File: src/rtl/seg_scan_if.sv
// seg_scan_if: multiplexed active-low 7-segment drive bus together with the
// per-digit readback produced by seg_scan_decoder.
interface seg_scan_if #(
  parameter int DIGITS = 4
);
  localparam int IW = (DIGITS > 1) ? $clog2(DIGITS) : 1;

  logic [7:0]          seg_n;
  logic [DIGITS-1:0]   an_n;
  logic [4*DIGITS-1:0] hex_out;
  logic [DIGITS-1:0]   dp_out;
  logic [DIGITS-1:0]   valid;
  logic                upd_stb;
  logic [IW-1:0]       upd_idx;
  logic                err_stb;

  modport master (
    output seg_n, an_n,
    input  hex_out, dp_out, valid, upd_stb, upd_idx, err_stb
  );

  modport slave (
    input  seg_n, an_n,
    output hex_out, dp_out, valid, upd_stb, upd_idx, err_stb
  );
endinterface

File: src/rtl/seg_scan_decoder.sv
// seg_scan_decoder: rebuilds hex nibbles and decimal points from a multiplexed 7-segment bus.
// Optional per-digit refresh timeout is enabled by defining SEG_DEC_TIMEOUT_EN.
module seg_scan_decoder #(
  parameter int DIGITS      = 4,
  parameter int STABLE_CYC  = 4,
  parameter int TIMEOUT_CYC = 1024
) (
  input logic       clk,
  input logic       rst_n,
  seg_scan_if.slave bus
);
  localparam int IW = $clog2(DIGITS);
  localparam int SW = DIGITS + 8;
  localparam int CW = $clog2(STABLE_CYC + 1);

  typedef enum logic [1:0] {
    IDLE    = 2'd0,
    QUAL    = 2'd1,
    CAPTURE = 2'd2,
    HELD    = 2'd3
  } state_t;

  // Segment pattern -> {hit, nibble}
  function automatic logic [4:0] seg_decode(input logic [6:0] pat);
    case (pat)
      7'h40:   seg_decode = {1'b1, 4'h0};
      7'h79:   seg_decode = {1'b1, 4'h1};
      7'h24:   seg_decode = {1'b1, 4'h2};
      7'h30:   seg_decode = {1'b1, 4'h3};
      7'h19:   seg_decode = {1'b1, 4'h4};
      7'h12:   seg_decode = {1'b1, 4'h5};
      7'h02:   seg_decode = {1'b1, 4'h6};
      7'h78:   seg_decode = {1'b1, 4'h7};
      7'h00:   seg_decode = {1'b1, 4'h8};
      7'h18:   seg_decode = {1'b1, 4'h9};
      7'h08:   seg_decode = {1'b1, 4'hA};
      7'h03:   seg_decode = {1'b1, 4'hB};
      7'h27:   seg_decode = {1'b1, 4'hC};
      7'h21:   seg_decode = {1'b1, 4'hD};
      7'h06:   seg_decode = {1'b1, 4'hE};
      7'h0E:   seg_decode = {1'b1, 4'hF};
      default: seg_decode = {1'b0, 4'h0};
    endcase
  endfunction

  // Active-high select -> {exactly_one, index of the set bit}
  function automatic logic [IW:0] onehot_idx(input logic [DIGITS-1:0] sel);
    int            n;
    logic [IW-1:0] idx;
    n   = 0;
    idx = {IW{1'b0}};
    for (int j = 0; j < DIGITS; j++) begin
      n   = n + int'(sel[j]);
      idx = sel[j] ? IW'(j) : idx;
    end
    onehot_idx = {(n == 1), idx};
  endfunction

  logic [SW-1:0]       s1_r, s2_r, prev_r;
  logic [CW-1:0]       cnt_r;
  state_t              state_r, state_s;
  logic                chg_s, qual_done_s;
  logic                sel_ok_s, wr_s, clr_s, err_s;
  logic [IW-1:0]       sel_idx_s;
  logic [4:0]          dec_s;
  logic [DIGITS-1:0]   age_exp_s;
  logic [4*DIGITS-1:0] hex_out_r;
  logic [DIGITS-1:0]   dp_out_r, valid_r;
  logic                upd_stb_r, err_stb_r;
  logic [IW-1:0]       upd_idx_r;

  assign chg_s       = (s2_r != prev_r);
  assign qual_done_s = (state_r == QUAL) && !chg_s && (cnt_r == CW'(STABLE_CYC - 1));

  // Two-flop input stage plus the previous s2 sample for change detection
  always_ff @(posedge clk) begin
    if (!rst_n) begin
      s1_r   <= {SW{1'b1}};
      s2_r   <= {SW{1'b1}};
      prev_r <= {SW{1'b1}};
    end else begin
      s1_r   <= {bus.an_n, bus.seg_n};
      s2_r   <= s1_r;
      prev_r <= s2_r;
    end
  end

  // Stability counter, saturating at STABLE_CYC
  always_ff @(posedge clk) begin
    if (!rst_n) begin
      cnt_r <= {CW{1'b0}};
    end else if (chg_s) begin
      cnt_r <= {CW{1'b0}};
    end else if (cnt_r != CW'(STABLE_CYC)) begin
      cnt_r <= cnt_r + 1'b1;
    end else begin
      cnt_r <= cnt_r;
    end
  end

  // FSM state register
  always_ff @(posedge clk) begin
    if (!rst_n) begin
      state_r <= IDLE;
    end else begin
      state_r <= state_s;
    end
  end

  // FSM next-state logic
  always_comb begin
    state_s = state_r;
    case (state_r)
      IDLE:    state_s = chg_s ? QUAL : IDLE;
      QUAL:    state_s = qual_done_s ? CAPTURE : QUAL;
      CAPTURE: state_s = chg_s ? QUAL : HELD;
      HELD:    state_s = chg_s ? QUAL : HELD;
      default: state_s = IDLE;
    endcase
  end

  // Capture evaluation; it lands on the edge that enters CAPTURE so the
  // stable sample is judged exactly when qualification completes.
  always_comb begin
    {sel_ok_s, sel_idx_s} = onehot_idx(~s2_r[SW-1:8]);
    dec_s = seg_decode(s2_r[6:0]);
    wr_s  = 1'b0;
    clr_s = 1'b0;
    err_s = 1'b0;
    if (qual_done_s && sel_ok_s) begin
      if (s2_r[6:0] == 7'h7F) begin
        clr_s = 1'b1;
      end else if (dec_s[4]) begin
        wr_s = 1'b1;
      end else begin
        err_s = 1'b1;
        clr_s = 1'b1;
      end
    end else begin
      wr_s = 1'b0;
    end
  end

`ifdef SEG_DEC_TIMEOUT_EN
  localparam int AW = $clog2(TIMEOUT_CYC + 1);
  logic [AW-1:0] age_r [DIGITS];

  // Per-digit refresh age; cleared by a successful write, saturates at TIMEOUT_CYC
  always_ff @(posedge clk) begin
    for (int i = 0; i < DIGITS; i++) begin
      if (!rst_n) begin
        age_r[i] <= {AW{1'b0}};
      end else if (wr_s && (sel_idx_s == IW'(i))) begin
        age_r[i] <= {AW{1'b0}};
      end else if (age_r[i] != AW'(TIMEOUT_CYC)) begin
        age_r[i] <= age_r[i] + 1'b1;
      end else begin
        age_r[i] <= age_r[i];
      end
    end
  end

  always_comb begin
    for (int i = 0; i < DIGITS; i++) begin
      age_exp_s[i] = (age_r[i] == AW'(TIMEOUT_CYC - 1));
    end
  end
`else
  assign age_exp_s = {DIGITS{1'b0}};
`endif

  // Registered digit store and status pulses
  always_ff @(posedge clk) begin
    if (!rst_n) begin
      hex_out_r <= {(4*DIGITS){1'b0}};
      dp_out_r  <= {DIGITS{1'b0}};
      valid_r   <= {DIGITS{1'b0}};
      upd_stb_r <= 1'b0;
      err_stb_r <= 1'b0;
      upd_idx_r <= {IW{1'b0}};
    end else begin
      upd_stb_r <= wr_s;
      err_stb_r <= err_s;
      upd_idx_r <= wr_s ? sel_idx_s : upd_idx_r;
      for (int i = 0; i < DIGITS; i++) begin
        if (wr_s && (sel_idx_s == IW'(i))) begin
          hex_out_r[4*i +: 4] <= dec_s[3:0];
          dp_out_r[i]         <= ~s2_r[7];
          valid_r[i]          <= 1'b1;
        end else if ((clr_s && (sel_idx_s == IW'(i))) || age_exp_s[i]) begin
          valid_r[i] <= 1'b0;
        end else begin
          valid_r[i] <= valid_r[i];
        end
      end
    end
  end

  assign bus.hex_out = hex_out_r;
  assign bus.dp_out  = dp_out_r;
  assign bus.valid   = valid_r;
  assign bus.upd_stb = upd_stb_r;
  assign bus.err_stb = err_stb_r;
  assign bus.upd_idx = upd_idx_r;

endmodule

File: src/flat_wrapper.sv
// flat-port wrapper written by rule: the top's interface ports become plain ports
module seg_scan_decoder_flat 
#(
  parameter int DIGITS      = 4,
  parameter int STABLE_CYC  = 4,
  parameter int TIMEOUT_CYC = 1024
)
  (clk, rst_n, bus_seg_n, bus_an_n, bus_hex_out, bus_dp_out, bus_valid, bus_upd_stb, bus_upd_idx, bus_err_stb);
  seg_scan_if #(.DIGITS(DIGITS)) bus_i ();
  input logic clk;
  input logic rst_n;
  input wire logic [$bits(bus_i.seg_n)-1:0] bus_seg_n;
  input wire logic [$bits(bus_i.an_n)-1:0] bus_an_n;
  output wire logic [$bits(bus_i.hex_out)-1:0] bus_hex_out;
  output wire logic [$bits(bus_i.dp_out)-1:0] bus_dp_out;
  output wire logic [$bits(bus_i.valid)-1:0] bus_valid;
  output wire logic [$bits(bus_i.upd_stb)-1:0] bus_upd_stb;
  output wire logic [$bits(bus_i.upd_idx)-1:0] bus_upd_idx;
  output wire logic [$bits(bus_i.err_stb)-1:0] bus_err_stb;
  assign bus_i.seg_n = bus_seg_n;
  assign bus_i.an_n = bus_an_n;
  assign bus_hex_out = bus_i.hex_out;
  assign bus_dp_out = bus_i.dp_out;
  assign bus_valid = bus_i.valid;
  assign bus_upd_stb = bus_i.upd_stb;
  assign bus_upd_idx = bus_i.upd_idx;
  assign bus_err_stb = bus_i.err_stb;
  seg_scan_decoder #(.DIGITS(DIGITS), .STABLE_CYC(STABLE_CYC), .TIMEOUT_CYC(TIMEOUT_CYC)) u_core (.clk(clk), .rst_n(rst_n), .bus(bus_i));
endmodule
File: config.mk
export PLATFORM = asap7
export DESIGN_NAME = seg_scan_decoder_flat
export DESIGN_NICKNAME = d
export VERILOG_FILES = /design/src/rtl/seg_scan_if.sv /design/src/rtl/seg_scan_decoder.sv /design/src/flat_wrapper.sv
export SDC_FILE = /design/constraint.sdc
export NUM_CORES = 1
export LEC_CHECK = 0
export BUFFER_PORTS_ARGS = -buffer_cell BUFx4_ASAP7_75t_R
export CAP_MARGIN = 0
export CORE_ASPECT_RATIO = 1.2
export CORE_MARGIN = 1.2
export CORE_UTILIZATION = 25
export CORNER = TC
export CTS_CLUSTER_DIAMETER = 15
export CTS_CLUSTER_SIZE = 40
export DETAILED_ROUTE_END_ITERATION = 7
export GPL_ROUTABILITY_DRIVEN = 0
export GPL_TIMING_DRIVEN = 0
export PLACE_DENSITY_LB_ADDON = 0.05
export SLEW_MARGIN = 10
export SYNTH_ARGS = -nofsm -noshare
export SYNTH_HDL_FRONTEND = slang
export SYNTH_SLANG_ARGS = --single-unit
File: constraint.sdc
# times in ps, capacitances in fF
create_clock -name clk -period 403 [get_ports clk]
set_input_delay 40.3 -clock clk [delete_from_list [all_inputs] [get_ports clk]]
set_output_delay 40.3 -clock clk [all_outputs]
set_load 5 [all_outputs]
==> results of run 1 <==
==> cells in the final DEF (no fill, tap or decap), types with 2 or more instances in the layout <==
| cell | n |
|---|---|
| OR2x2 | 12 |
| NOR2x1 | 11 |
| XOR2x2 | 13 |
| OR3x1 | 2 |
| AO21x1 | 20 |
| AOI211x1 | 6 |
| AO221x1 | 3 |
| AND4x1 | 5 |
| BUFx6f | 6 |
| BUFx3 | 4 |
| BUFx4 | 50 |
| AND3x1 | 30 |
| XNOR2x2 | 2 |
| BUFx10 | 2 |
| BUFx4f | 2 |
| AND2x2 | 12 |
| OA211x2 | 9 |
| NAND2x1 | 30 |
| AO21x2 | 7 |
| BUFx2 | 15 |
| OR4x1 | 8 |
| OA21x2 | 6 |
| DFFHQNx1 | 69 |
| INVx1 | 46 |
==> power breakdown <==
part | leakage (nW) | switching, mW | total, mW | internal, mW
Combinational | 34.1 | 0.0146 | 0.0305 | 0.0158
Sequential | 15.1 | 0.00260 | 0.208 | 0.205
Clock | 2.75 | 0.0719 | 0.168 | 0.0956
Total | 51.9 | 0.0891 | 0.406 | 0.317
==> per-layer routing <==
metal,track usage (%),vias to the layer above,wire (um)
M1,-,1162,-
M2,8.95,1453,343
M3,8.59,79,399
M4,1.71,23,52
M5,2.02,0,27
M6,0,0,0
M7,0,-,0
==> registers in the layout, indices dropped and copies added, names as in the netlist <==
signal / flops
u_core.s2_r: 12
u_core.bus.valid: 4
u_core.s1_r: 12
u_core.bus.dp_out: 4
u_core.state_r: 2
u_core.cnt_r: 3
u_core.bus.upd_stb: 1
u_core.prev_r: 12
u_core.bus.hex_out: 16
u_core.bus.upd_idx: 2
u_core.bus.err_stb: 1
==> final timing paths <==
path / slack, ps / from / endpoint / cells past startpoint
max: 53 / u_core.s2_r[0] / u_core.bus.hex_out[11] / 9
min: 6 / bus_seg_n[5] / u_core.s1_r[5] / 2
max reg2reg: 53 / u_core.s2_r[0] / u_core.bus.hex_out[11] / 9
min reg2reg: 43 / u_core.s1_r[8] / u_core.s2_r[8] / 1
==> cell families after synthesis <==
group	share of synthesized area (%)
xor+xnor	5.94
buf+inv	8.89
simple gates	24.1
flops	46.3
compound gates	14.8
==> timing repair <==
| item | in CTS | in global routing |
|---|---|---|
| endpoints found under the setup margin | 0 | 0 |
| hold buffers | 0 | 6 |
| setup buffers | 0 | 0 |
| hold endpoints to repair | 0 | 6 |
==> layout make-up <==
class / count / area (um2)
fillers: 779 / 115
inverters: 46 / 2.01
clock inverters: 1 / 0.0729
plain buffers: 18 / 1.85
well taps: 104 / 3.03
clock buffers: 15 / 2.03
flip-flops and latches: 69 / 20.1
repair buffers: 47 / 4.62
multi-input cells: 187 / 19.5
==> results.json, run 1 <==
{
  "hp-class": "primary input to register",
  "netlist_area_um2": 43.5,
  "antenna_cells": 0,
  "syn_nets": 334,
  "cp-end-kind": "register",
  "postSynthCellCount": 320,
  "grt_max_degree": 12,
  "netlist_top_cells_count": "69 x DFFHQNx1, 46 x INVx1, 30 x AND3x1, 30 x NAND2x1, 20 x AO21x1",
  "wl_per_cell_um": 1.69,
  "worstSkewPairLatency_ps": 63,
  "crit_path_max_incr_delay_ps": 61,
  "finalSetupViolCount": 0,
  "crit_path_cell_trace": "BUFx6f, AND2x2, AND3x1, AO21x1, AOI211x1, NAND2x1, BUFx6f, AOI211x1, AO21x1",
  "drtPass1Iterations": 2,
  "cts_sinks": 69,
  "synth_flop_cell": "DFFHQNx1",
  "final_layout_size_suffix_gt1_share_pct": 38.4,
  "rows": 52,
  "peakVddDrop_uv": 2390,
  "synth_top_area_share_pct": 46.3,
  "async_reset_ff_share_pct": 0,
  "viasPerCell": 5.58,
  "synth_most_common_cell": "DFFHQNx1",
  "fin_ws_ps": 53.2,
  "outcome": "finished clean",
  "die_x_um": 14.4,
  "port_buffers": 41,
  "fin_crit_ps": 350,
  "yosysSeqAreaShare_pct": 46.3,
  "place_ws_ps": 56.5,
  "post-route-period-util_pct": 86.8,
  "antenna_left": 0,
  "vias": 2717,
  "cts_buffer_depth": 2,
  "syn_avg_cell_area_um2": 0.136,
  "final-hold-violation-count": 0,
  "crit_arrival_ps": 408,
  "slew-limit-headroom_pct": 78.8,
  "grt_pass1_wl_um": 1300,
  "path_delay_family": "compound AO/OA/AOI/OAI gates",
  "cts_root_buf": "BUFx4",
  "setup-tns-final_ps": 0,
  "detail_route.iter0.violations": 39,
  "nets": 392,
  "syn2layout_area_growth_pct": 22.4,
  "whs_ps": 6.22,
  "worstMarginPinSlew_ps": 67.9,
  "fmax_mhz": 2860,
  "dp.cells": 465,
  "netlist-cell-type-count": 33,
  "final_util_pct": 31.6,
  "power_density_nw_per_um2": 7620,
  "start_kind": "register",
  "synth-seq-cells": 69,
  "core_um2": 168,
  "yosys-top-cells-area": "DFFHQNx1 46%, AND3x1 6.0%, NAND2x1 6.0%, XOR2x2 4.8%, INVx1 4.6%",
  "post_cts_resized": 0,
  "cts_buffers": 9,
  "cp_max_fo": 10,
  "maxSlewViolCount": 0,
  "cts_tree": "built",
  "cts_max_level": 3,
  "dp.final_hpwl_um": 632,
  "crit_type": "register to register",
  "dpl-instance-area_um2": 50.7,
  "leakage_nw": 51.9,
  "die_h_um": 16.8,
  "final_cells": 487,
  "cp.required_ps": 462,
  "grt_pass1_vias": 2582,
  "grt_util_all_layers_pct": 4.34,
  "final_area_um2": 53.2,
  "drc_errors": 0,
  "start_util_pct": 25.8,
  "grt-ovfl-total": 0,
  "synth_warnings": 1,
  "crit_buf_inv": 2,
  "cts.reportedPaths.clkPinSlew_ps": 21,
  "io_pins": 42,
  "power_mw": 0.406,
  "synth_top_area_cell": "DFFHQNx1",
  "fin_worst_skew_ps": 4.40,
  "dieArea_um2": 243,
  "rsz0062_at_grt": "false",
  "wl_um": 822,
  "slowest_stage": "DFFHQNx1",
  "max-cap-violations": 0
}
Power figures use the tool's default switching activity.
==> run 2, diff against run 1 <==
Settings changed: GPL_TIMING_DRIVEN 0 to default, RECOVER_POWER from default to 50.
==> run 2 against run 1 <==
Count of clock-buffer cells in the layout is the same. Combinational power shrank 11%. Sequential power barely moved. Critical path depth decreased by 2. Sequential cell count did not move. Sequential share of layout area increased by 0.85 points. Cell count fell by 2.1%. Global-route usage is 0.096 points higher. Maximum frequency is 2.3% lower. Clock skew is 0.067 ps lower. Worst hold slack worse by 1.1 ps. Power fell by 1.4%. Critical endpoint is now u_core.bus.valid[2]. Largest cell class unchanged.
==> results.json, run 2 (same netlist as run 1, synthesis figures left out) <==
{
  "setup-tns-final_ps": 0,
  "crit_arrival_ps": 410,
  "core_um2": 168,
  "viasPerCell": 5.55,
  "cts_max_level": 3,
  "port_buffers": 41,
  "max-cap-violations": 0,
  "peakVddDrop_uv": 1650,
  "place_ws_ps": 39.1,
  "cp_max_fo": 8,
  "wl_um": 836,
  "outcome": "finished clean",
  "cts_buffer_depth": 2,
  "largest_register_ffs": 16,
  "antenna_left": 0,
  "slew-limit-headroom_pct": 31.3,
  "worstMarginPinSlew_ps": 220,
  "grt_max_degree": 49,
  "die_x_um": 14.4,
  "cp-end-kind": "register",
  "grt_util_all_layers_pct": 4.43,
  "hp-class": "primary input to register",
  "io_pins": 42,
  "detail_route.iter0.violations": 31,
  "vias": 2648,
  "fin_worst_skew_ps": 4.34,
  "whs_ps": 5.17,
  "layout_common_cells": "69 x DFFHQNx1, 50 x BUFx4, 46 x INVx1, 30 x NAND2x1, 30 x AND3x1",
  "rsz0062_at_grt": "false",
  "rows": 52,
  "drtPass1Iterations": 4,
  "drt-m2-wl_um": 358,
  "hold_buffers": 0,
  "wl_per_cell_um": 1.75,
  "drc_errors": 0,
  "multi_input_area_um2": 19.5,
  "leakage_nw": 50.0,
  "worstSkewPairLatency_ps": 63,
  "maxSlewViolCount": 0,
  "wl_m3_um": 408,
  "dp.final_hpwl_um": 624,
  "start_kind": "register",
  "fin_crit_ps": 358,
  "finalSetupViolCount": 0,
  "start_util_pct": 25.8,
  "cts_sinks": 69,
  "final_common_cell": "DFFHQNx1",
  "n_fill_cell": 806,
  "dieArea_um2": 243,
  "grt-ovfl-total": 0,
  "register_area_um2": 20.1,
  "cts_buffers": 9,
  "cp.required_ps": 454,
  "final_layout_size_suffix_gt1_share_pct": 36.7,
  "post_cts_resized": 0,
  "final_util_pct": 30.9,
  "grt_pass1_wl_um": 1330,
  "cts.reportedPaths.clkPinSlew_ps": 23,
  "post-route-period-util_pct": 88.9,
  "m4_wirelength_um": 46,
  "final-hold-violation-count": 0,
  "antenna_cells": 0,
  "syn2layout_area_growth_pct": 19.8,
  "cts_setup_buffers": 0,
  "nets": 382,
  "fmax_mhz": 2790,
  "crit_type": "register to register",
  "power_density_nw_per_um2": 7680,
  "die_h_um": 16.8,
  "fin_ws_ps": 44.9,
  "cts_tree": "built",
  "grt_pass1_vias": 2549,
  "cts_root_buf": "BUFx4"
}
==> run 2: cell count changes in the layout (fill, tap and decap cells not counted) <==
cell / before / now
BUFx2: 15 / 5
BUFx3: 4 / 10
BUFx6f: 6 / 0
BUFx10: 2 / 1
BUFx4f: 2 / 3
==> run 2: power breakdown <==
group | internal (mW) | leakage, nW | total, mW | switching [mW]
clock | 0.0919 | 2.65 | 0.164 | 0.0721
combinational | 0.0140 | 32.3 | 0.0271 | 0.0131
sequential | 0.205 | 15.1 | 0.209 | 0.00375
==> run 2: path summary, 6_finish.rpt <==
kind / depth (start not counted) / to / slack [ps] / startpoint
setup reg to reg: 7 / u_core.bus.valid[2] / 45 / u_core.s2_r[5]
setup / recovery: 7 / u_core.bus.valid[2] / 45 / u_core.s2_r[5]
hold / removal: 2 / u_core.s1_r[1] / 5 / bus_seg_n[1]
hold reg to reg: 1 / u_core.s2_r[8] / 43 / u_core.s1_r[8]
==> run 2: critical path, stage by stage (launching register included) <==
cell and delay (ps):
DFFHQNx1 82, XOR2x2 42, OR4x1 36, OR3x2 48, NOR2x2 23, AND3x1 57, AND2x4 35, OA21x2 22
==> run 2: layout make-up <==
| class | instances | area share (%) |
|---|---|---|
| flip-flops and latches | 69 | 38.6 |
| multi-input cells | 187 | 37.4 |
| repair buffers | 55 | 10.3 |
| well taps | 104 | 5.82 |
| inverters | 46 | 3.86 |
| clock buffers | 15 | 3.81 |
| clock inverters | 1 | 0.140 |
==> run 2: routing by layer <==
metal / track usage, % / share of wire (%)
M2: 9.67 / 43
M3: 8.59 / 49
M4: 1.61 / 5.5
M5: 1.83 / 2.6
M6: 0 / 0
M7: 0 / 0
==> run 2: stage by stage <==
step                      cells  cell area [um2]  total power [mW]
after floorplan             320             43.5             0.239
after global placement      459             49.9             0.244
after detailed placement    459             49.9             0.244
after CTS                   475             51.9             0.404
after global routing        477             52.1             0.412
final                       477             52.1             0.400
==> run 3, diff against run 2 <==
Settings changed: PLACE_DENSITY from default to 0.45, PLACE_DENSITY_LB_ADDON 0.05 to default.
Clock period 403 ps to 340 ps, I/O delays scaled along.
==> run 3 against run 2 <==
Clock skew fell by 0.24 ps. Maximum frequency rose by 9.0%. Worst hold slack better by 9.2 ps.
==> results.json, run 3 (same netlist as run 1, synthesis figures left out) <==
{
  "outcome": "finished clean",
  "fin_worst_skew_ps": 4.10,
  "r2r_end": "u_core.bus.hex_out[3]",
  "vias": 2723,
  "min_delay_path_depth": 3,
  "leakage_nw": 54.3,
  "busiest_layer": "M2",
  "finalSetupViolCount": 0,
  "final_common_cell": "DFFHQNx1",
  "cts_buffers": 9,
  "core_um2": 168,
  "m4_wirelength_um": 46,
  "dp.final_hpwl_um": 601,
  "cts.reportedPaths.clkPinSlew_ps": 24,
  "largest_register_ffs": 16,
  "dieArea_um2": 243,
  "cts_buffer_depth": 2,
  "rsz0062_at_grt": "false",
  "min_from": "bus_an_n[0]",
  "wl_per_cell_um": 1.56,
  "final_util_pct": 32.4,
  "wl_m3_um": 371,
  "detail_route.iter0.violations": 84,
  "gr-usage-m4_pct": 2.10,
  "cp.required_ps": 400,
  "crit_arrival_ps": 388,
  "multi_input_area_um2": 19.5,
  "grt_pass1_wl_um": 1280,
  "final_area_um2": 54.6,
  "r2r_start": "u_core.s2_r[0]",
  "layout_common_cells": "69 x DFFHQNx1, 49 x BUFx4, 46 x INVx1, 30 x NAND2x1, 30 x AND3x1",
  "crit_type": "register to register",
  "maxSlewViolCount": 0,
  "drtPass1Iterations": 3,
  "port_buffers": 41,
  "cts_tree": "built",
  "post-route-period-util_pct": 96.7,
  "cts_max_level": 3,
  "antenna_cells": 0,
  "power_density_nw_per_um2": 9560,
  "drt-m2-wl_um": 333,
  "r2r_cells": 7,
  "nets": 404,
  "register_area_um2": 20.1,
  "slew-limit-headroom_pct": 63.6,
  "syn2layout_area_growth_pct": 25.5,
  "drc_errors": 0,
  "cp-end-kind": "register",
  "final_cells": 499,
  "peakVddDrop_uv": 2440,
  "cts_sinks": 69,
  "worstMarginPinSlew_ps": 117,
  "start_kind": "register",
  "final_layout_size_suffix_gt1_share_pct": 40.3,
  "hp-class": "primary input to register",
  "dp.cells": 468,
  "holdPathEnd": "u_core.s1_r[8]",
  "rows": 52,
  "m2_usage_pct": 8.88,
  "grt_pass1_vias": 2650,
  "antenna_left": 0,
  "fmax_mhz": 3040,
  "die_h_um": 16.8,
  "cts_root_buf": "BUFx4",
  "cp_max_fo": 6,
  "wl_um": 776,
  "grt_max_degree": 31,
  "fin_crit_ps": 329,
  "grt-ovfl-total": 0,
  "reg2reg_slack_ps": 11,
  "start_util_pct": 25.8,
  "crit_path_start": "u_core.s2_r[0]",
  "grt_util_all_layers_pct": 4.21,
  "io_pins": 42,
  "final-hold-violation-count": 0,
  "n_fill_cell": 785,
  "post_cts_resized": 0,
  "m3_usage_pct": 8.04,
  "viasPerCell": 5.46,
  "dpl-instance-area_um2": 50.9,
  "setup-tns-final_ps": 0,
  "die_x_um": 14.4,
  "worstSkewPairLatency_ps": 64,
  "max-cap-violations": 0
}
[run 3: cell types whose count changed in the layout (fill, tap and decap cells not counted), sizes merged]
| cell | previous run | this run |
|---|---|---|
| BUF | 70 | 92 |
[run 3: routing by layer]
metal	up-vias	share of wire [%]
M7	-	0
M1	1185	-
M2	1420	43
M6	0	0
M5	0	3.0
M3	96	48
M4	22	5.9
[run 3: worst max-delay path, cell delays in order, from the launching register on]
cell      delay, ps
DFFHQNx1         68
XOR2x2           36
OR4x1            37
OR3x2            47
OR4x1            51
AO21x2           38
AND3x1           20
AO21x2           25
[run 3: area by class of cell]
| class | count | area share [%] |
|---|---|---|
| clock buffers | 15 | 4.62 |
| clock inverters | 1 | 0.187 |
| inverters | 46 | 3.69 |
| multi-input cells | 187 | 35.7 |
| flip-flops and latches | 69 | 36.9 |
| well taps | 104 | 5.56 |
| repair buffers | 77 | 13.4 |
[run 3: repair_timing]
item | CTS | global route
endpoints found under the setup margin | 0 | 5
hold buffers | 12 | 0
setup buffers | 0 | 3
hold endpoints to repair | 12 | 0
[run 3: how the worst max path moves through the flow]
stage / end / slack (ps) / cells past startpoint
finish: u_core.bus.hex_out[3] / 11 / 7
global route: u_core.bus.dp_out[0] / 2 / 7
CTS: u_core.bus.dp_out[0] / 7 / 7
detailed placement: u_core.bus.dp_out[3] / 14 / 9
global placement: u_core.bus.dp_out[3] / 18 / 9
floorplan: u_core.bus.valid[2] / 23 / 9
[run 3: through the flow]
step,worst slack (ps),hold slack (ps),total power [mW]
6_report,11.4,14.4,0.522
3_3_place_gp,17.5,45.8,0.290
2_1_floorplan,22.7,44.1,0.283
5_1_grt,1.70,7.89,0.538
4_1_cts,7.42,6.15,0.527
3_5_place_dp,13.9,46.0,0.291
[run 3: power breakdown]
group | total, mW | switching, mW | internal, mW
Combinational | 0.0363 | 0.0170 | 0.0193
Clock | 0.239 | 0.0894 | 0.150
Sequential | 0.246 | 0.00344 | 0.243
